`config.mk`:
```
export PLATFORM = asap7
export DESIGN_NAME = cu_sequencer_flat
export DESIGN_NICKNAME = d
export VERILOG_FILES = /design/src/rtl/cu_sequencer_if.sv /design/src/rtl/cu_sequencer.sv /design/src/flat_wrapper.sv
export SDC_FILE = /design/constraint.sdc
export NUM_CORES = 1
export LEC_CHECK = 0
export BUFFER_PORTS_ARGS = -buffer_cell BUFx2_ASAP7_75t_R
export CORE_MARGIN = 1
export CORE_UTILIZATION = 34
export CORNER = TC
export DETAILED_ROUTE_END_ITERATION = 8
export PLACE_DENSITY = 0.59
export RECOVER_POWER = 25
export SETUP_SLACK_MARGIN = 5.0
export SYNTH_ARGS = -nofsm -noshare
export SYNTH_HDL_FRONTEND = slang
export SYNTH_SLANG_ARGS = --single-unit
```
`constraint.sdc`:
```
# times in ps, capacitances in fF
create_clock -name clk -period 840 [get_ports clk]
set_clock_uncertainty 20 [all_clocks]
set_input_delay 42 -clock clk [delete_from_list [all_inputs] [get_ports clk]]
set_output_delay 42 -clock clk [all_outputs]
set_load 2 [all_outputs]
```
`src/rtl/cu_sequencer_if.sv`:
```
// rtl/cu_sequencer_if.sv - instruction/data memory handshake bundle for cu_sequencer
interface cu_sequencer_if;
  logic if_req;
  logic if_ack;
  logic ir_en;
  logic mem_req;
  logic mem_ack;
  logic pc_en;

  modport master (output if_req, ir_en, mem_req, pc_en, input if_ack, mem_ack);
  modport slave  (input if_req, ir_en, mem_req, pc_en, output if_ack, mem_ack);
endinterface

```
`src/rtl/cu_sequencer.sv`:
```
// rtl/cu_sequencer.sv - multi-cycle fetch/decode/exec/mem/wb control unit
module cu_sequencer #(
  parameter int MULDIV_LAT   = 4,
  parameter int MEM_WAIT_MAX = 8
) (
  input  logic           clk,
  input  logic           rst,
  input  logic [4:0]     Cu_opcode,
  input  logic           Cu_imm,
  cu_sequencer_if.master bus,
  output logic Cu_isAdd, Cu_isSub, Cu_isCmp, Cu_isMul, Cu_isDiv, Cu_isMod, Cu_isLsl,
  output logic Cu_isLsr, Cu_isAsr, Cu_isOr, Cu_isAnd, Cu_isNot, Cu_isMov,
  output logic Cu_isLd, Cu_isSt, Cu_isBeq, Cu_isBgt, Cu_isUBranch, Cu_isCall, Cu_isRet,
  output logic Cu_isImmediate, Cu_isWb,
  output logic halted,
  output logic illegal_op,
  output logic mem_err
);
  typedef enum logic [2:0] {FETCH, DECODE, EXEC, MEM, WB, HALT} state_t;

  state_t      state;
  logic [18:0] ctl, dec_ctl;
  logic        dec_wb, dec_md, dec_ld, dec_st, dec_hlt, dec_ill, dec_imm_ok;
  logic        wb_q, md_q, ld_q, st_q, hlt_q;
  logic [3:0]  md_cnt;
  logic [7:0]  mem_cnt;
  logic        if_req_q, mem_req_q, pc_en_q, is_wb_q, is_ld_q, is_st_q;

  // ctl bit order: add sub cmp mul div mod lsl lsr asr or and not mov beq bgt ub call ret imm
  always_comb begin
    dec_ctl    = '0;
    dec_wb     = 1'b0;
    dec_md     = 1'b0;
    dec_ld     = 1'b0;
    dec_st     = 1'b0;
    dec_hlt    = 1'b0;
    dec_ill    = 1'b0;
    dec_imm_ok = 1'b0;
    case (Cu_opcode)
      5'b00000: begin dec_ctl[0]  = 1'b1; dec_imm_ok = 1'b1; dec_wb = 1'b1; end
      5'b00001: begin dec_ctl[1]  = 1'b1; dec_imm_ok = 1'b1; dec_wb = 1'b1; end
      5'b00010: begin dec_ctl[3]  = 1'b1; dec_imm_ok = 1'b1; dec_wb = 1'b1; dec_md = 1'b1; end
      5'b00011: begin dec_ctl[4]  = 1'b1; dec_imm_ok = 1'b1; dec_wb = 1'b1; dec_md = 1'b1; end
      5'b00100: begin dec_ctl[5]  = 1'b1; dec_imm_ok = 1'b1; dec_wb = 1'b1; dec_md = 1'b1; end
      5'b00101: begin dec_ctl[2]  = 1'b1; dec_imm_ok = 1'b1; end
      5'b00110: begin dec_ctl[10] = 1'b1; dec_imm_ok = 1'b1; dec_wb = 1'b1; end
      5'b00111: begin dec_ctl[9]  = 1'b1; dec_imm_ok = 1'b1; dec_wb = 1'b1; end
      5'b01000: begin dec_ctl[11] = 1'b1; dec_imm_ok = 1'b1; dec_wb = 1'b1; end
      5'b01001: begin dec_ctl[12] = 1'b1; dec_imm_ok = 1'b1; dec_wb = 1'b1; end
      5'b01010: begin dec_ctl[6]  = 1'b1; dec_imm_ok = 1'b1; dec_wb = 1'b1; end
      5'b01011: begin dec_ctl[7]  = 1'b1; dec_imm_ok = 1'b1; dec_wb = 1'b1; end
      5'b01100: begin dec_ctl[8]  = 1'b1; dec_imm_ok = 1'b1; dec_wb = 1'b1; end
      5'b01101: ;
      5'b01110: begin dec_ctl[0]  = 1'b1; dec_imm_ok = 1'b1; dec_wb = 1'b1; dec_ld = 1'b1; end
      5'b01111: begin dec_ctl[0]  = 1'b1; dec_imm_ok = 1'b1; dec_st = 1'b1; end
      5'b10000: dec_ctl[13] = 1'b1;
      5'b10001: dec_ctl[14] = 1'b1;
      5'b10010: dec_ctl[15] = 1'b1;
      5'b10011: begin dec_ctl[15] = 1'b1; dec_ctl[16] = 1'b1; dec_wb = 1'b1; end
      5'b10100: begin dec_ctl[15] = 1'b1; dec_ctl[17] = 1'b1; end
      5'b11111: dec_hlt = 1'b1;
      default:  dec_ill = 1'b1;
    endcase
    dec_ctl[18] = dec_imm_ok & Cu_imm;
  end

  always_ff @(posedge clk) begin
    if (rst) begin
      state      <= FETCH;
      ctl        <= '0;
      wb_q       <= 1'b0;
      md_q       <= 1'b0;
      ld_q       <= 1'b0;
      st_q       <= 1'b0;
      hlt_q      <= 1'b0;
      md_cnt     <= '0;
      mem_cnt    <= '0;
      if_req_q   <= 1'b0;
      mem_req_q  <= 1'b0;
      pc_en_q    <= 1'b0;
      is_wb_q    <= 1'b0;
      is_ld_q    <= 1'b0;
      is_st_q    <= 1'b0;
      halted     <= 1'b0;
      illegal_op <= 1'b0;
      mem_err    <= 1'b0;
    end else begin
      pc_en_q <= 1'b0;
      is_wb_q <= 1'b0;
      case (state)
        FETCH: begin
          if (if_req_q && bus.if_ack) begin
            if_req_q <= 1'b0;
            state    <= DECODE;
          end else begin
            if_req_q <= 1'b1;
          end
        end
        DECODE: begin
          ctl        <= dec_ctl;
          wb_q       <= dec_wb;
          md_q       <= dec_md;
          ld_q       <= dec_ld;
          st_q       <= dec_st;
          hlt_q      <= dec_hlt;
          illegal_op <= illegal_op | dec_ill;
          md_cnt     <= '0;
          state      <= EXEC;
        end
        EXEC: begin
          if (md_q && md_cnt != 4'(MULDIV_LAT - 1)) begin
            md_cnt <= md_cnt + 4'd1;
          end else if (ld_q || st_q) begin
            state     <= MEM;
            mem_req_q <= 1'b1;
            is_ld_q   <= ld_q;
            is_st_q   <= st_q;
            mem_cnt   <= '0;
          end else if (hlt_q) begin
            state  <= HALT;
            halted <= 1'b1;
          end else begin
            state   <= WB;
            pc_en_q <= 1'b1;
            is_wb_q <= wb_q;
          end
        end
        MEM: begin
          // a timed-out access still retires through WB, but never writes back
          if (bus.mem_ack || mem_cnt == 8'(MEM_WAIT_MAX - 1)) begin
            state     <= WB;
            pc_en_q   <= 1'b1;
            is_wb_q   <= wb_q & bus.mem_ack;
            mem_err   <= mem_err | ~bus.mem_ack;
            mem_req_q <= 1'b0;
            is_ld_q   <= 1'b0;
            is_st_q   <= 1'b0;
          end else begin
            mem_cnt <= mem_cnt + 8'd1;
          end
        end
        WB: begin
          state    <= FETCH;
          if_req_q <= 1'b1;
          ctl      <= '0;
          wb_q     <= 1'b0;
          md_q     <= 1'b0;
          ld_q     <= 1'b0;
          st_q     <= 1'b0;
        end
        HALT:    state <= HALT;
        default: state <= FETCH;
      endcase
    end
  end

  assign bus.if_req  = if_req_q;
  assign bus.ir_en   = if_req_q & bus.if_ack;
  assign bus.mem_req = mem_req_q;
  assign bus.pc_en   = pc_en_q;
  assign Cu_isWb     = is_wb_q;
  assign Cu_isLd     = is_ld_q;
  assign Cu_isSt     = is_st_q;
  assign {Cu_isImmediate, Cu_isRet, Cu_isCall, Cu_isUBranch, Cu_isBgt, Cu_isBeq, Cu_isMov,
          Cu_isNot, Cu_isAnd, Cu_isOr, Cu_isAsr, Cu_isLsr, Cu_isLsl, Cu_isMod, Cu_isDiv,
          Cu_isMul, Cu_isCmp, Cu_isSub, Cu_isAdd} = ctl;
endmodule
```
`src/flat_wrapper.sv`:
```
// flat-port wrapper written by rule: the top's interface ports become plain ports
module cu_sequencer_flat 
#(
  parameter int MULDIV_LAT   = 4,
  parameter int MEM_WAIT_MAX = 8
)
  (clk, rst, Cu_opcode, Cu_imm, Cu_isAdd, Cu_isSub, Cu_isCmp, Cu_isMul, Cu_isDiv, Cu_isMod, Cu_isLsl, Cu_isLsr, Cu_isAsr, Cu_isOr, Cu_isAnd, Cu_isNot, Cu_isMov, Cu_isLd, Cu_isSt, Cu_isBeq, Cu_isBgt, Cu_isUBranch, Cu_isCall, Cu_isRet, Cu_isImmediate, Cu_isWb, halted, illegal_op, mem_err, bus_if_req, bus_ir_en, bus_mem_req, bus_pc_en, bus_if_ack, bus_mem_ack);
  cu_sequencer_if bus_i ();
  input  logic clk;
  input  logic rst;
  input  logic [4:0] Cu_opcode;
  input  logic Cu_imm;
  output logic Cu_isAdd;
  output logic Cu_isSub;
  output logic Cu_isCmp;
  output logic Cu_isMul;
  output logic Cu_isDiv;
  output logic Cu_isMod;
  output logic Cu_isLsl;
  output logic Cu_isLsr;
  output logic Cu_isAsr;
  output logic Cu_isOr;
  output logic Cu_isAnd;
  output logic Cu_isNot;
  output logic Cu_isMov;
  output logic Cu_isLd;
  output logic Cu_isSt;
  output logic Cu_isBeq;
  output logic Cu_isBgt;
  output logic Cu_isUBranch;
  output logic Cu_isCall;
  output logic Cu_isRet;
  output logic Cu_isImmediate;
  output logic Cu_isWb;
  output logic halted;
  output logic illegal_op;
  output logic mem_err;
  output wire logic [$bits(bus_i.if_req)-1:0] bus_if_req;
  output wire logic [$bits(bus_i.ir_en)-1:0] bus_ir_en;
  output wire logic [$bits(bus_i.mem_req)-1:0] bus_mem_req;
  output wire logic [$bits(bus_i.pc_en)-1:0] bus_pc_en;
  input wire logic [$bits(bus_i.if_ack)-1:0] bus_if_ack;
  input wire logic [$bits(bus_i.mem_ack)-1:0] bus_mem_ack;
  assign bus_if_req = bus_i.if_req;
  assign bus_ir_en = bus_i.ir_en;
  assign bus_mem_req = bus_i.mem_req;
  assign bus_pc_en = bus_i.pc_en;
  assign bus_i.if_ack = bus_if_ack;
  assign bus_i.mem_ack = bus_mem_ack;
  cu_sequencer #(.MULDIV_LAT(MULDIV_LAT), .MEM_WAIT_MAX(MEM_WAIT_MAX)) u_core (.clk(clk), .rst(rst), .Cu_opcode(Cu_opcode), .Cu_imm(Cu_imm), .bus(bus_i), .Cu_isAdd(Cu_isAdd), .Cu_isSub(Cu_isSub), .Cu_isCmp(Cu_isCmp), .Cu_isMul(Cu_isMul), .Cu_isDiv(Cu_isDiv), .Cu_isMod(Cu_isMod), .Cu_isLsl(Cu_isLsl), .Cu_isLsr(Cu_isLsr), .Cu_isAsr(Cu_isAsr), .Cu_isOr(Cu_isOr), .Cu_isAnd(Cu_isAnd), .Cu_isNot(Cu_isNot), .Cu_isMov(Cu_isMov), .Cu_isLd(Cu_isLd), .Cu_isSt(Cu_isSt), .Cu_isBeq(Cu_isBeq), .Cu_isBgt(Cu_isBgt), .Cu_isUBranch(Cu_isUBranch), .Cu_isCall(Cu_isCall), .Cu_isRet(Cu_isRet), .Cu_isImmediate(Cu_isImmediate), .Cu_isWb(Cu_isWb), .halted(halted), .illegal_op(illegal_op), .mem_err(mem_err));
endmodule
```
`asap7_excerpts/config.mk`:
```
# Some lines of asap7/config.mk
# A value set with ?= is a default, which the design's own settings replace.
export DONT_USE_CELLS          = *x1p*_ASAP7* *xp*_ASAP7*
export DONT_USE_CELLS          += SDF* ICG*
export IO_PLACER_H             ?= M4
export IO_PLACER_V             ?= M5
export PLACE_DENSITY ?= 0.60
export MIN_ROUTING_LAYER       ?= M2
export MIN_CLK_ROUTING_LAYER   ?= M4
export MAX_ROUTING_LAYER       ?= M7
```
`asap7_excerpts/tech.lef`:
```
# Some lines of asap7/lef/asap7_tech_1x_201209.lef
LAYER M1
  TYPE ROUTING ;
  DIRECTION VERTICAL ;
  PITCH 0.036 ;
  WIDTH 0.018 ;
END M1
LAYER M2
  TYPE ROUTING ;
  DIRECTION HORIZONTAL ;
  WIDTH 0.018 ;
  PITCH 0.045 0.036 ;
END M2
LAYER M3
  TYPE ROUTING ;
  DIRECTION VERTICAL ;
  PITCH 0.036 ;
  WIDTH 0.018 ;
END M3
LAYER M4
  TYPE ROUTING ;
  DIRECTION HORIZONTAL ;
  PITCH 0.048 ;
  WIDTH 0.024 ;
END M4
LAYER M5
  TYPE ROUTING ;
  DIRECTION VERTICAL ;
  PITCH 0.048 ;
  WIDTH 0.024 ;
END M5
LAYER M6
  TYPE ROUTING ;
  DIRECTION HORIZONTAL ;
  PITCH 0.064 ;
  WIDTH 0.032 ;
END M6
LAYER M7
  TYPE ROUTING ;
  DIRECTION VERTICAL ;
  PITCH 0.064 ;
  WIDTH 0.032 ;
  TYPE ROUTING ;
  DIRECTION VERTICAL ;
END M7
# Some lines of asap7/lef/asap7sc7p5t_28_R_1x_220121a.lef
SITE asap7sc7p5t
  CLASS CORE ;
  SIZE 0.054 BY 0.270 ;
END asap7sc7p5t
```
`asap7_excerpts/setRC.tcl`:
```
# Some lines of asap7/setRC.tcl
# kohm/um and fF/um, for estimates until the routed wires are extracted.
set_layer_rc -layer M2 -resistance 4.62311E-02 -capacitance 1.84542E-01
set_layer_rc -layer M3 -resistance 3.63251E-02 -capacitance 1.53955E-01
set_layer_rc -layer M4 -resistance 2.03083E-02 -capacitance 1.89434E-01
set_layer_rc -layer M5 -resistance 1.93005E-02 -capacitance 1.71593E-01
set_layer_rc -layer M6 -resistance 1.18619E-02 -capacitance 1.76146E-01
set_layer_rc -layer M7 -resistance 1.25311E-02 -capacitance 1.47030E-01
set_wire_rc -signal -resistance 3.23151E-02 -capacitance 1.73323E-01
set_wire_rc -clock -resistance 5.13971E-02 -capacitance 1.44549E-01
```
`asap7_excerpts/cells.lib`:
```
/* Parts of the Liberty data used for synthesis and timing (excerpt, values as in the source).
   Cells: for some kinds of gate, the type with the most total area after synthesis (run 1). It also
   covers part of the worst setup path after synthesis (run 1). Delay tables are given for some arcs
   of that path. The other tables are samples, cut to their first index points. Units and nominal
   conditions, the same in each file, are given once. Everything else is left out. */
/* asap7/lib/NLDM/asap7sc7p5t_AO_RVT_TT_nldm_211120.lib.gz */
library (asap7sc7p5t_AO_RVT_TT_nldm_211120) {
  delay_model : table_lookup;
  capacitive_load_unit (1,ff);
  leakage_power_unit : "1pW";
  time_unit : "1ps";
  voltage_unit : "1V";
  nom_temperature : 25;
  nom_voltage : 0.7;
  operating_conditions (PVT_0P7V_25C) {
    process : 1;
    temperature : 25;
    voltage : 0.7;
  }
  lu_table_template (delay_template_7x7_x1) {
    variable_1 : input_net_transition;
    variable_2 : total_output_net_capacitance;
  }
  cell (AOI211x1_ASAP7_75t_R) {
    area : 0.17496;
    pin (Y) {
      direction : output;
      function : "(!A1 * !B * !C) + (!A2 * !B * !C)";
      timing () {
        related_pin : "A1";
        timing_sense : negative_unate;
        timing_type : combinational;
        cell_rise (delay_template_7x7_x1) {
          index_1 ("5, 10, 20, 40, 80, 160, 320");
          index_2 ("0.72, 1.44, 2.88, 5.76, 11.52, 23.04, 46.08");
          values ( \
            "13.2851, 17.4814, 25.8274, 42.4737, 75.7325, 142.27, 275.237", \
            "14.5881, 18.7957, 27.1566, 43.804, 77.0601, 143.56, 276.57", \
            "16.7554, 21.014, 29.3844, 46.0404, 79.3138, 145.817, 278.801", \
            "19.8309, 24.6041, 33.4553, 50.1525, 83.4009, 149.834, 282.81", \
            "23.8997, 29.594, 39.6886, 57.7546, 91.2857, 157.739, 290.824", \
            "28.8355, 36.069, 48.4374, 69.5316, 106.282, 173.737, 306.302", \
            "34.4779, 43.8759, 60.0508, 86.0249, 128.802, 203.465, 337.3" \
          );
        }
      }
    }
    pin (A1) {
      direction : input;
      capacitance : 0.821352;
    }
    pin (A2) {
      direction : input;
      capacitance : 0.905058;
    }
    pin (B) {
      direction : input;
      capacitance : 0.880672;
    }
    pin (C) {
      direction : input;
      capacitance : 0.96419;
    }
  }
}
/* asap7/lib/NLDM/asap7sc7p5t_INVBUF_RVT_TT_nldm_220122.lib.gz */
library (asap7sc7p5t_INVBUF_RVT_TT_nldm_211120) {
  cell (INVx1_ASAP7_75t_R) {
    area : 0.04374;
    leakage_power () {
      value : 51.1588;
    }
    pin (Y) {
      direction : output;
      function : "!A";
    }
    pin (A) {
      direction : input;
      capacitance : 0.619928;
    }
  }
}
/* asap7/lib/NLDM/asap7sc7p5t_SEQ_RVT_TT_nldm_220123.lib */
library (asap7sc7p5t_SEQ_RVT_TT_nldm_220123) {
  lu_table_template (delay_template_7x7) {
    variable_1 : input_net_transition;
    variable_2 : total_output_net_capacitance;
  }
  power_lut_template (passive_power_template_7x1) {
    variable_1 : input_transition_time;
  }
  cell (DFFHQNx1_ASAP7_75t_R) {
    area : 0.2916;
    leakage_power () {
      value : 229.737;
    }
    pin (QN) {
      direction : output;
      function : "IQN";
      timing () {
        related_pin : "CLK";
        timing_sense : non_unate;
        timing_type : rising_edge;
        cell_rise (delay_template_7x7) {
          index_1 ("5, 10, 20, 40, 80, 160, 320");
          index_2 ("0.72, 1.44, 2.88, 5.76, 11.52, 23.04, 46.08");
          values ( \
            "46.8856, 51.7585, 59.6949, 73.0025, 96.6372, 142.289, 233.065", \
            "48.6113, 53.4897, 61.4278, 74.7336, 98.3684, 144.016, 234.801", \
            "51.8696, 56.7494, 64.6866, 77.9935, 101.628, 147.28, 238.056", \
            "57.2704, 62.1524, 70.0953, 83.3979, 107.046, 152.682, 243.462", \
            "64.7174, 69.5804, 77.5282, 90.8352, 114.478, 160.117, 250.894", \
            "74.8327, 79.7006, 87.6505, 100.964, 124.6, 170.263, 261.046", \
            "88.0252, 92.9301, 100.866, 114.184, 137.832, 183.475, 274.383" \
          );
        }
      }
    }
    pin (CLK) {
      direction : input;
      capacitance : 0.474736;
      internal_power () {
        when : "(!D * !QN)";
        fall_power (passive_power_template_7x1) {
          index_1 ("5, 10, 20");
          values ( \
            "0.573837, 0.570405, 0.564506" \
          );
        }
      }
    }
    pin (D) {
      direction : input;
      capacitance : 0.558822;
    }
    ff (IQN,IQNN) {
      clocked_on : "CLK";
      next_state : "!D";
    }
  }
}
/* asap7/lib/NLDM/asap7sc7p5t_SIMPLE_RVT_TT_nldm_211120.lib.gz */
library (asap7sc7p5t_SIMPLE_RVT_TT_nldm_211120) {
  cell (NAND2x1_ASAP7_75t_R) {
    area : 0.08748;
    leakage_power () {
      value : 91.2355;
    }
    pin (Y) {
      direction : output;
      function : "(!A) + (!B)";
    }
    pin (A) {
      direction : input;
      capacitance : 0.990183;
    }
    pin (B) {
      direction : input;
      capacitance : 0.990331;
    }
  }
  cell (NOR2x1_ASAP7_75t_R) {
    area : 0.08748;
    leakage_power () {
      value : 82.0628;
    }
    pin (Y) {
      direction : output;
      function : "(!A * !B)";
    }
    pin (A) {
      direction : input;
      capacitance : 1.00136;
    }
    pin (B) {
      direction : input;
      capacitance : 1.01718;
    }
  }
  cell (OR3x1_ASAP7_75t_R) {
    area : 0.08748;
    leakage_power () {
      value : 98.7865;
    }
    pin (Y) {
      direction : output;
      function : "(A) + (B) + (C)";
    }
    pin (A) {
      direction : input;
      capacitance : 0.591509;
    }
    pin (B) {
      direction : input;
      capacitance : 0.553062;
    }
    pin (C) {
      direction : input;
      capacitance : 0.553348;
    }
  }
}
```
# Word-level counts from Yosys, hierarchy flattened
# Index checks and enable logic that the tools add are counted.
[totals]
ff_bits = 48
input_bits = 10
out_inout_bits = 29
elab_cells = 148
[op_classes]
n_reduce_logical = 22
n_bitwise = 8
muxes = 64
add_sub_neg = 2
n_eq_ne = 34
[ops]
columns = ["op", "n"]
rows = [
  ["$mux W1", 42],
  ["$eq A5 B4 Y1 const B", 8],
  ["$pmux W19 S2", 1],
  ["$eq A5 B5 Y1 const B", 6],
  ["$mux W8", 3],
  ["$reduce_or A22 Y1", 1],
  ["$eq A5 B3 Y1 const B", 4],
  ["$pmux W1 S2", 10],
  ["$pmux W8 S2", 1],
  ["$pmux W3 S5", 1],
  ["$reduce_or A15 Y1", 1],
  ["$reduce_or A14 Y1", 1],
  ["$mux W3", 4],
  ["$reduce_and A4 Y1", 3],
  ["$eq A5 B2 Y1 const B", 2],
  ["$reduce_or A3 Y1", 3],
  ["$add A8 B1 Y8 const B", 1],
  ["$eq A8 B3 Y1 const B", 1],
  ["$ne A2 B1 Y1 const B", 4],
  ["$pmux W4 S2", 1],
  ["$reduce_bool A2 Y1", 4],
  ["$eq A3 B2 Y1 const B", 2],
  ["$eq A3 B3 Y1 const B", 2],
  ["$eq A5 B1 Y1 const B", 1],
  ["other kinds (14)", 23],
]

# Logic depth before layout (Yosys ltp)
# Gate-level depths: netlist (run 1).
[logic_depth]
ltp_word = 5
depth_mapped = 6
ltp_nobuf = 5

# Worst setup path after synthesis (run 1)
# OpenSTA, ideal clock, no wires.
[synth_timing]
kind = "reg-to-reg"
startpoint = "register u_core.md_cnt[0]"
endpoint = "register u_core.mem_cnt[5]"
path_buffers = 0
stages_incl_launch_ff = 6
arrival_ps = 244.4
setup_time_ps = 20.9
period_less_slack_ps = 285.3
path_slack_ps = 554.7
required_time_ps = 799.1
path_cell_list = "DFFHQNx1 -> NOR2x2 -> AOI211x1 -> AOI211x1 -> AO221x1 -> AOI21x1"
[synth_between]
elab_chain_cells = 4
[synth_rtl]
columns = ["item", "line", "rtl"]
rows = [
  ["from (decl)", "cu_sequencer.sv:25", "logic [3:0] md_cnt;"],
  ["from (signal assigned)", "cu_sequencer.sv:112", "md_cnt <= md_cnt + 4'd1;"],
  ["$ne A4 B2 Y1", "cu_sequencer.sv:111", "if (md_q && md_cnt != 4'(MULDIV_LAT - 1)) begin"],
  ["$logic_and A1 B1 Y1", "cu_sequencer.sv:111", ""],
  ["$ne A2 B2 Y1 (no line)", "n/a", ""],
  ["$reduce_and A4 Y1 (no line)", "n/a", ""],
  ["to (signal assigned)", "cu_sequencer.sv:139", "mem_cnt <= mem_cnt + 8'd1;"],
  ["to (decl)", "cu_sequencer.sv:26", "logic [7:0] mem_cnt;"],
]
# Every way passes these cells.
# A chain may end at the register's enable or synchronous reset.

# Worst setup path after layout (run 1)
[layout_timing]
startpoint = "register u_core.state[1]"
endpoint = "register u_core.mem_cnt[5]"
[layout_between]
elab_chain_cells = 3
elab_cells_between_ends = 8
cone_classes = "eq/ne: 5; mux: 1; reduce/logical: 2"
[layout_rtl]
columns = ["item", "line", "rtl"]
rows = [
  ["from (decl)", "cu_sequencer.sv:21", "state_t state;"],
  ["from (signal assigned)", "cu_sequencer.sv:69", "state <= FETCH;"],
  ["from (signal assigned)", "cu_sequencer.sv:94", "state <= DECODE;"],
  ["from (signal assigned)", "cu_sequencer.sv:108", "state <= EXEC;"],
  ["$eq A3 B2 Y1", "cu_sequencer.sv:90", "case (state)"],
  ["$ne A2 B2 Y1 (no line) (tied with other cells)", "n/a", ""],
  ["$reduce_and A4 Y1 (no line)", "n/a", ""],
]
# Several ways; a longest one is shown, not always the timed one.

# Cells and area after synthesis (run 1), for the excerpt's cell types
[synth_cell_usage]
columns = ["lib_cell", "n", "area_um2"]
rows = [
  ["DFFHQNx1", 48, 13.997],
  ["INVx1", 45, 1.968],
  ["NOR2x1", 19, 1.662],
  ["NAND2x1", 18, 1.575],
  ["OR3x1", 18, 1.575],
  ["AOI211x1", 4, 0.700],
  ["types not in the excerpt (30)", 139, 14.944],
  ["all cells", 291, 36.421],
]

# Slew, load and delay along the worst setup path after synthesis (run 1)
# OpenSTA, ideal clock, no wires.
[synth_path_start]
kind = "reg-to-reg"
launch_clock_arrival_ps = 0.0
[synth_arcs]
columns = ["lib_cell", "pins", "edge_in_out", "in_slew_ps", "output_load_fF", "arc_delay_ps"]
rows = [
  ["DFFHQNx1", "CLK->QN", "rise->rise", 0.0, 4.06, 63.4],
  ["NOR2x2", "A->Y", "rise->fall", 46.9, 2.94, 23.3],
  ["AOI211x1", "A1->Y", "fall->rise", 23.8, 6.87, 53.2],
  ["AOI211x1", "B->Y", "rise->fall", 96.1, 4.27, 46.6],
  ["AO221x1", "B2->Y", "fall->fall", 64.5, 1.13, 44.9],
  ["AOI21x1", "B->Y", "fall->rise", 16.0, 0.56, 12.9],
]
[synth_path_end]
arrival_ps = 244.4
required_time_ps = 799.1
path_slack_ps = 554.7

==> results of run 1 <==
## worst max-delay path, cell delays in order (launching register included)
cell	delay, ps
DFFHQNx1	99
INVx1	42
AND3x1	61
AOI211x1	55
AO221x1	49
AOI21x1	14
## power groups by stage
stage / Clock (uW) / Combinational, uW / Sequential (uW)
after floorplan: 0 / 15.0 / 72.3
after global placement: 0 / 16.7 / 73.0
after detailed placement: 0 / 16.7 / 73.1
after CTS: 35.1 / 16.7 / 69.9
after global routing: 37.1 / 17.7 / 70.0
final: 34.5 / 17.0 / 69.9
## routing by layer
metal  routed length (um)  vias up  part of all wire, %  global-route usage [%]
M5                     18        0                  2.6                    1.53
M1                      -     1059                    -                       -
M7                      0        -                    0                       0
M3                    326      153                   47                    10.7
M2                    286     1380                   41                    12.5
M4                     65       27                  9.3                    2.38
M6                      0        0                    0                       0
## flip-flops by register name, indices dropped and copies added (netlist names), 3 cells and up
register	cells
u_core.ctl	19
u_core.md_cnt	4
u_core.mem_cnt	8
u_core.state	3
## repair_timing
action,CTS,global route
setup buffers,0,0
hold endpoints to repair,0,3
hold buffers,0,3
## synthesized netlist by cell type (2+ instances only)
cell,instances
AOI211x1,4
AOI21x1,6
OAI21x1,5
AO21x1,14
AO32x1,10
NAND2x1,18
OR4x1,6
OA21x2,14
AND5x1,3
AND4x1,5
XOR2x2,3
BUFx3,2
NOR2x1,19
AND2x2,17
BUFx6f,2
OAI22x1,10
DFFHQNx1,48
OA211x2,3
INVx1,45
AND3x1,11
OR2x2,5
OR3x1,18
BUFx2,10
## per-stage QoR
step | power (uW) | hold WS, ps
finish | 121 | 2.93
global placement | 89.7 | 32.4
global route | 125 | 0.634
detailed placement | 89.8 | 32.8
floorplan | 87.3 | 30.7
CTS | 122 | 0.0931
## layout by cell type (no fill, tap or decap), types with 6 or more instances in the layout
cell type and count:
INVx1 45, BUFx2 47, AO21x1 14, AO32x1 10, AND3x1 11, AOI21x1 6
OR3x1 18, DFFHQNx1 48, OAI22x1 10, OA21x2 14, NOR2x1 19, AND2x2 17
OR4x1 6, NAND2x1 18
## cells by family (layout without fill, tap and decap cells)
kind of cell | Yosys count | count (layout)
and+or+nand+nor | 107 | 107
AOI/OAI and AO/OA | 71 | 71
buffers and inverters | 61 | 95
DFF | 48 | 48
xor gates and xnor gates | 4 | 4
## worst min-delay path by stage
stage                        from                  to  slack, ps
6_report                   Cu_imm      u_core.ctl[18]          3
2_1_floorplan       u_core.ctl[1]       u_core.ctl[1]         31
3_5_place_dp   u_core.bus.mem_req  u_core.bus.mem_req         33
4_1_cts               bus_mem_ack      u_core.Cu_isWb       0.09
5_1_grt              Cu_opcode[4]      u_core.ctl[16]        0.6
3_3_place_gp   u_core.bus.mem_req  u_core.bus.mem_req         32
## layout make-up
| cell class | count | area, um2 | area share [%] |
|---|---|---|---|
| clock inverter | 1 | 0.0729 | 0.178 |
| sequential | 48 | 14.0 | 34.1 |
| timing repair buffer | 41 | 2.99 | 7.28 |
| multi-input combinational | 182 | 19.1 | 46.5 |
| clock buffer | 7 | 0.642 | 1.56 |
| inverter | 46 | 2.04 | 4.97 |
| tap | 76 | 2.22 | 5.40 |
==> results.py, run 1 <==
metrics = {
    "outcome": {
        "outcome": "finished clean",
    },
    "sta": {
        "max_slew_margin_pct": 62.8,
        "worstMarginPinSlew_ps": 119,
        "slew_violations": 0,
        "tns_ps": 0,
        "setup_viol": 0,
        "fin_crit_ps": 352,
        "post-route-period-util_pct": 41.9,
        "hold_viol": 0,
        "rsz0062_at_grt": "false",
        "fin_ws_ps": 488,
        "fmax_mhz": 2840,
    },
    "worst_setup_path": {
        "setup.worst_path.start_class": "flip-flop",
        "cp_data_arrival_time_ps": 380,
        "end_kind": "flip-flop",
        "reg2reg_depth": 5,
        "critPathMaxFanout": 15,
        "crit_type": "reg -> reg",
        "crit_start": "u_core.state[1]",
        "regToRegSetupSlack_ps": 488,
        "required_ps": 868,
        "worstSetupEndpoint": "u_core.mem_cnt[5]",
        "r2r-start": "u_core.state[1]",
        "r2r_end": "u_core.mem_cnt[5]",
    },
    "power": {
        "seqPwrFrac_pct": 57.6,
        "power_density_nw_per_um2": 2960,
        "ir_worst_vdd_v": 0.000782,
        "share_comb_of_total_power_pct": 14.0,
        "intPower_uw": 87.7,
        "p_leak_uw": 0.0366,
        "swShare_pct": 27.8,
        "clockPowerShare_pct": 28.4,
        "switching_power_uw": 33.7,
    },
    "floorplanning": {
        "core_um2": 106,
        "io_pins": 39,
        "die_h_um": 12.3,
        "num_rows": 38,
        "dieArea_um2": 152,
        "initial_core_util_pct": 34.4,
        "fp.dieW_um": 12.3,
    },
    "synthesis": {
        "synthXorXnorAreaFrac_pct": 1.76,
        "yosys_register_bits": 48,
        "synth_compound_area_share_pct": 23.5,
        "yosysTopAreaCell": "DFFHQNx1",
        "ys.flop_type": "DFFHQNx1",
        "yosys-top-cells-area": "DFFHQNx1, INVx1, NOR2x1",
        "async_flop_share_pct": 0,
        "yosysUniqueCellTypes": 36,
        "netlist_area_um2": 36.4,
        "syn_avg_cell_area_um2": 0.125,
        "ys_seq_area_share_pct": 38.4,
        "synth.top_cell.area_share_pct": 38.4,
        "yosys_warnings": 1,
        "syn_inst": 291,
        "syn_nets": 301,
        "synthSimpleGateAreaFrac_pct": 27.1,
        "yosys.area_share.adder_pct": 0,
        "synth_comb_area_leader": "simple AND/OR/NAND/NOR gates",
    },
    "global_routing": {
        "grt_pass1_vias": 2322,
        "grt_overflow": 0,
        "gr-usage-all-layers_pct": 5.55,
        "grt_pass1_wl_um": 1100,
        "grt_max_degree": 25,
    },
    "route": {
        "dr.pass1.iters": 3,
        "drt_iter0_drc": 62,
        "vias": 2619,
        "wl_per_cell_um": 1.74,
        "totalWireLength_um": 697,
        "drcViolationCount": 0,
        "drtAntennaViolNets": 0,
        "viasPerCell": 6.53,
    },
    "clocking": {
        "cts_buffer_depth": 2,
        "path_clk_slew_ps": 44,
        "cts_buffers": 5,
        "cts_max_level": 2,
        "clock_latency_ps": 57,
        "cts_resized": 0,
        "cts_tree": "built",
        "clock-sinks": 48,
        "cts-root-buf": "BUFx2",
    },
    "place": {
        "dp_hpwl_um": 520,
        "dp_cells": 390,
        "gp_congestion": 0.572,
        "place_area_um2": 40.1,
        "pre_cts_slack_ps": 493,
        "portBuffers": 38,
    },
    "finish": {
        "fin_cells": 401,
        "drive_gt1_share_pct": 30.2,
        "fin_area_um2": 41.0,
        "syn_to_final_growth_pct": 12.7,
        "n_antenna_cell": 0,
        "fillers": 528,
        "post-route-util_pct": 38.8,
        "nets": 334,
    },
    "min_path": {
        "hold_class": "in -> reg",
        "min_path_cells": 5,
    },
    "flow_run": {
        "maxCapViolations": 0,
    },
}
Note: power is estimated with default switching activity, not from simulation.
==> run 2, diff against run 1 <==
Settings changed: ABC_AREA set to 1, PLACE_DENSITY 0.59 to 0.6.
Clock period 840 ps to 310 ps, I/O delays scaled along.
==> run 2 against run 1 <==
  * Worst setup slack got worse by 470 ps
  * Critical path depth increased by 2
  * Clock power increased to 3.3 times the previous value
  * Synthesized area increased by 11%
  * Global-route usage increased by 0.13 points
  * Sequential power increased to 3.0 times the previous value
  * Power increased to 3.8 times the previous value
  * Final cell count increased by 19%
  * Die area increased by 8.8%
  * Critical path type unchanged
==> results.py, run 2 <==
metrics = {
    "outcome": {
        "outcome": "finished clean",
    },
    "worst_setup_path": {
        "crit_type": "reg -> reg",
        "cp_top_family": "flip-flops",
        "reg2reg_depth": 7,
        "crit_start": "u_core.state[1]",
        "crit_path_top_delay_cell": "DFFHQNx1",
        "required_ps": 337,
        "worstSetupEndpoint": "u_core.mem_cnt[5]",
        "setup.worst_path.start_class": "flip-flop",
        "worst-path-stages": 7,
        "path_buf_inv": 2,
        "max_stage_delay_ps": 76,
        "r2r_end": "u_core.mem_cnt[5]",
        "regToRegSetupSlack_ps": 19,
        "crit_chain": "INVx1 -> AND3x1 -> AOI21x1 -> OAI21x1 -> BUFx3 -> OAI21x1 -> AOI21x1",
        "critPathMaxFanout": 6,
        "r2r-start": "u_core.state[1]",
        "end_kind": "flip-flop",
        "cp_data_arrival_time_ps": 318,
    },
    "route": {
        "wl_per_cell_um": 1.54,
        "dr_wl_m4_um": 48,
        "vias": 2869,
        "totalWireLength_um": 739,
        "wl_m2_um": 311,
        "drtAntennaViolNets": 0,
        "route.m3.wl_um": 361,
        "drt_iter0_drc": 52,
        "viasPerCell": 5.99,
        "drcViolationCount": 0,
        "dr.pass1.iters": 4,
    },
    "finish": {
        "nets": 408,
        "drive_gt1_share_pct": 27.8,
        "regMostFlops": "u_core.ctl",
        "fillers": 617,
        "n_antenna_cell": 0,
        "reg.largest.list": "u_core.ctl (19), u_core.mem_cnt (8), u_core.md_cnt (4)",
        "fin_cells": 479,
        "final_cell_mix": "INVx1, BUFx2, DFFHQNx1",
        "largest_reg_flops": 19,
        "syn_to_final_growth_pct": 16.6,
        "final_common_cell": "INVx1",
    },
    "floorplanning": {
        "die_h_um": 12.9,
        "dieArea_um2": 166,
        "initial_core_util_pct": 34.3,
        "num_rows": 40,
        "fp.dieW_um": 12.9,
        "core_um2": 117,
        "io_pins": 39,
    },
    "clocking": {
        "cts-root-buf": "BUFx4",
        "cts_max_level": 2,
        "path_clk_slew_ps": 33,
        "cts_post_setup_buffers_inserted": 0,
        "clock_latency_ps": 60,
        "hold_buffers": 14,
        "cts_tree": "built",
        "clock-sinks": 48,
        "cts_resized": 0,
        "cts_buffer_depth": 2,
        "cts_buffers": 5,
    },
    "synthesis": {
        "synthSimpleGateAreaFrac_pct": 34.8,
        "synth.top_cell.area_share_pct": 34.8,
        "yosysTopAreaCell": "DFFHQNx1",
        "yosys-top-cells-area": "DFFHQNx1, NOR2x1, NAND2x1",
        "yosys_register_bits": 48,
        "synthXorXnorAreaFrac_pct": 0.797,
        "post-synth-top-count-cell": "INVx1",
        "yosys_warnings": 1,
        "ys_seq_area_share_pct": 34.8,
        "synth_common_cells": "INVx1, DFFHQNx1, NOR2x1",
        "yosys.area_share.adder_pct": 0,
        "syn_nets": 354,
        "synth_compound_area_share_pct": 19.5,
        "netlist_area_um2": 40.3,
        "yosysUniqueCellTypes": 31,
        "syn_avg_cell_area_um2": 0.117,
        "ys.flop_type": "DFFHQNx1",
        "async_flop_share_pct": 0,
        "synth_comb_area_leader": "simple AND/OR/NAND/NOR gates",
        "syn_inst": 344,
    },
    "power": {
        "p_leak_uw": 0.0422,
        "power_density_nw_per_um2": 9960,
        "p_total_uw": 467,
        "ir_worst_vdd_v": 0.00296,
    },
    "place": {
        "gp_congestion": 0.511,
        "dp_hpwl_um": 585,
        "dp_cells": 457,
        "portBuffers": 38,
    },
    "global_routing": {
        "grtUsagem2_pct": 12.8,
        "use_m3_pct": 11.4,
        "gr-usage-all-layers_pct": 5.68,
        "grt_use_m4_pct": 1.93,
        "grt_overflow": 0,
        "grt_pass1_wl_um": 1240,
        "grt_pass1_vias": 2749,
        "grt-busiest-layer": "M2",
        "grt_max_degree": 20,
    },
    "sta": {
        "fin_crit_ps": 291,
        "rsz0062_at_grt": "false",
        "fmax_mhz": 3440,
        "hold_viol": 0,
        "worstMarginPinSlew_ps": 102,
        "tns_ps": 0,
        "setup_viol": 0,
        "slew_violations": 0,
        "max_slew_margin_pct": 68.2,
        "post-route-period-util_pct": 93.8,
    },
    "min_path": {
        "hp-start": "Cu_opcode[2]",
        "hold_class": "in -> reg",
    },
    "flow_run": {
        "maxCapViolations": 0,
    },
}
-- run 2: cell count changes after synthesis, sizes merged, moves of 6 or more --
cell   before  now
AO32       10   16
AND3       11   23
OA21       14    8
OAI22      10    0
INV        46   66
NAND3       1    7
OR3        18    2
AOI21       6   22
OAI21       5   11
NAND2      18   41
NOR2       20   44
-- run 2: worst min path at each step --
stage | end | slack [ps] | cells past startpoint
floorplan | u_core.mem_err | 8 | 2
global placement | u_core.mem_cnt[1] | 23 | 2
detailed placement | u_core.mem_cnt[4] | 24 | 2
CTS | u_core.ctl[8] | 0.8 | 4
global route | u_core.hlt_q | 2 | 4
finish | u_core.ctl[8] | 0.8 | 4
-- run 2: kinds of logic (layout without fill, tap and decap cells) --
family / Yosys count / count (layout)
AOI/OAI and AO/OA: 70 / 70
DFF: 48 / 48
buffers and inverters: 79 / 134
xor gates and xnor gates: 2 / 2
and+or+nand+nor: 145 / 145
-- run 2: tightest hold or removal path, delay by kind of cell --
| kind | cells | cell delay, ps |
|---|---|---|
| AOI/OAI and AO/OA | 1 | 21 |
| buffers and inverters | 1 | 23 |
| and+or+nand+nor | 2 | 40 |
-- run 2: area by class of cell --
type	instances	area (um2)	area share, %
clock inverter	2	0.219	0.466
clock buffer	6	0.714	1.52
multi-input combinational	217	22.2	47.3
inverter	66	3.02	6.43
tap	80	2.33	4.97
timing repair buffer	60	4.48	9.53
sequential	48	14.0	29.8
-- run 2: metal layers --
| layer | vias up | part of all wire [%] |
|---|---|---|
| M5 | 0 | 2.6 |
| M7 | - | 0 |
| M6 | 0 | 0 |
| M4 | 24 | 6.5 |
| M2 | 1538 | 42 |
| M1 | 1209 | - |
| M3 | 98 | 49 |
-- run 2: power by group --
group          total (uW)  switching (uW)  leakage, uW  internal, uW
Combinational         145            94.5       0.0305          50.5
Clock                 113            66.1      0.00119          47.3
Sequential            209            8.71       0.0105           200
-- run 2: per-stage QoR --
step	setup WS (ps)	hold slack, ps	instance area [um2]	utilization, %
finish	19.2	0.779	46.9	40.0
global route	6.48	1.84	46.9	40.0
CTS	19.1	0.770	47.0	40.1
detailed placement	18.0	24.3	45.0	38.4
global placement	24.7	23.5	45.0	38.4
floorplan	23.6	7.89	40.3	-
==> run 3, diff against run 2 <==
Settings changed: ABC_AREA 1 to unset, PLACE_DENSITY 0.6 to 0.61.
==> run 3 against run 2 <==
  * Sequential share of layout area grew 2.1 points
  * Routed wire length grew 1.2%
  * Sequential power shrank 10%
  * Worst hold slack gained 3.0 ps
  * Fmax shrank 3.5%
  * Critical path type unchanged
  * Largest cell class unchanged
==> results.py, run 3 (synthesis results as in run 1) <==
metrics = {
    "power": {
        "power_density_nw_per_um2": 8170,
        "clockPowerShare_pct": 32.6,
        "seqPwrFrac_pct": 52.5,
        "switching_power_uw": 92.9,
        "intPower_uw": 265,
        "p_leak_uw": 0.0408,
        "swShare_pct": 25.9,
        "ir_worst_vdd_v": 0.00210,
        "share_comb_of_total_power_pct": 14.9,
    },
    "place": {
        "gp_congestion": 0.532,
        "dp_hpwl_um": 551,
        "portBuffers": 38,
    },
    "finish": {
        "nets": 366,
        "reg.largest.list": "u_core.ctl (19), u_core.mem_cnt (8), u_core.md_cnt (4)",
        "final_common_cell": "BUFx2",
        "regMostFlops": "u_core.ctl",
        "syn_to_final_growth_pct": 20.3,
        "multi_input_area_um2": 19.1,
        "n_antenna_cell": 0,
        "largest_reg_flops": 19,
        "fillers": 592,
        "final_cell_mix": "BUFx2, DFFHQNx1, INVx1",
        "post-route-util_pct": 41.4,
        "seqCellArea_um2": 14.0,
        "drive_gt1_share_pct": 36.4,
    },
    "global_routing": {
        "gr-usage-all-layers_pct": 6.16,
        "grt_overflow": 0,
        "grt_max_degree": 16,
        "grt_pass1_vias": 2683,
        "grt_pass1_wl_um": 1230,
    },
    "floorplanning": {
        "initial_core_util_pct": 34.4,
        "num_rows": 38,
        "die_h_um": 12.3,
        "core_um2": 106,
        "fp.dieW_um": 12.3,
        "dieArea_um2": 152,
        "io_pins": 39,
    },
    "clocking": {
        "cts_buffers": 5,
        "clock-sinks": 48,
        "cts-root-buf": "BUFx2",
        "cts_buffer_depth": 2,
        "path_clk_slew_ps": 45,
        "clock_latency_ps": 57,
        "cts_tree": "built",
        "cts_max_level": 2,
    },
    "sta": {
        "max_slew_margin_pct": 68.3,
        "tns_ps": 0,
        "fin_crit_ps": 301,
        "rsz0062_at_grt": "false",
        "slew_violations": 0,
        "fmax_mhz": 3320,
        "worstMarginPinSlew_ps": 102,
        "setup_viol": 0,
        "hold_viol": 0,
        "post-route-period-util_pct": 97.2,
    },
    "worst_setup_path": {
        "max_stage_delay_ps": 81,
        "crit_path_top_delay_cell": "DFFHQNx1",
        "critPathMaxFanout": 8,
        "required_ps": 350,
        "end_kind": "flip-flop",
        "cp_data_arrival_time_ps": 341,
        "crit_type": "reg -> reg",
        "crit_chain": "BUFx3 -> XOR2x2 -> AND2x2 -> NOR2x1 -> AO32x1 -> BUFx2",
        "setup.worst_path.start_class": "flip-flop",
    },
    "route": {
        "wl_per_cell_um": 1.73,
        "vias": 2736,
        "totalWireLength_um": 748,
        "drcViolationCount": 0,
        "dr.pass1.iters": 4,
        "viasPerCell": 6.32,
        "drtAntennaViolNets": 0,
        "drt_iter0_drc": 73,
    },
    "outcome": {
        "outcome": "finished clean",
    },
    "flow_run": {
        "maxCapViolations": 0,
    },
    "min_path": {
        "hold_class": "in -> reg",
    },
}
==> run 3: cell count changes in the layout (fill, tap and decap cells not counted), sizes merged, moves of 6 or more <==
cell,delta
AND3,-12
AO32,-6
AOI21,-16
BUF,+15
INV,-22
NAND2,-23
NAND3,-6
NOR2,-24
OA21,+6
OAI21,-6
OAI22,+10
OR3,+16
==> run 3: layout make-up <==
class | instances | area share, %
multi-input cells | 182 | 43.6
flip-flops and latches | 48 | 31.9
repair buffers | 73 | 12.5
well taps | 76 | 5.06
inverters | 46 | 4.66
clock buffers | 8 | 2.26
==> run 3: through the flow <==
stage / cell area, um2 / hold slack (ps) / power [uW] / setup WS [ps] / instances
global route: 43.8 / 1.08 / 367 / 4.51 / 433
global placement: 41.1 / 32.7 / 245 / 27.5 / 401
floorplan: 36.4 / 16.8 / 237 / 24.7 / 291
finish: 43.8 / 3.78 / 358 / 8.54 / 433
CTS: 43.8 / 1.54 / 360 / 10.7 / 433
detailed placement: 41.1 / 32.7 / 246 / 23.8 / 401
==> run 3: path summary, 6_finish.rpt <==
check | cells after the start | startpoint | slack, ps | to
hold reg to reg | 1 | u_core.ctl[11] | 32 | u_core.ctl[11]
setup / recovery | 6 | u_core.state[0] | 9 | u_core.ctl[16]
setup reg to reg | 6 | u_core.state[0] | 9 | u_core.ctl[16]
hold / removal | 4 | Cu_opcode[2] | 4 | u_core.ctl[4]
==> run 3: power by group through the flow <==
| stage | clock, uW | sequential (uW) | combinational, uW |
|---|---|---|---|
| 6_report | 117 | 188 | 53.4 |
| 5_1_grt | 123 | 188 | 55.9 |
| 4_1_cts | 119 | 188 | 53.4 |
| 3_5_place_dp | 0 | 197 | 49.0 |
| 3_3_place_gp | 0 | 197 | 48.8 |
| 2_1_floorplan | 0 | 196 | 40.7 |
==> run 3: critical path, delay by kind of cell, from the launching register on <==
family          cells  cell delay (ps)
flops               1               81
xor+xnor            1               38
buf+inv             2               55
compound gates      1               40
simple gates        2               68
==> run 3: repair_timing <==
item                                    4_1_cts  5_1_grt
hold buffers                                 24        0
setup buffers                                 0        0
gates resized for setup                       0        1
endpoints found under the setup margin        0        2
endpoints found under the hold margin        33        0
==> run 3: layer usage <==
layer | up-vias | track usage [%] | wire length (um)
M7 | - | 0 | 0
M6 | 0 | 0 | 0
M5 | 0 | 1.61 | 23
M4 | 24 | 2.09 | 63
M3 | 131 | 12.7 | 367
M2 | 1458 | 13.5 | 293
M1 | 1123 | - | -
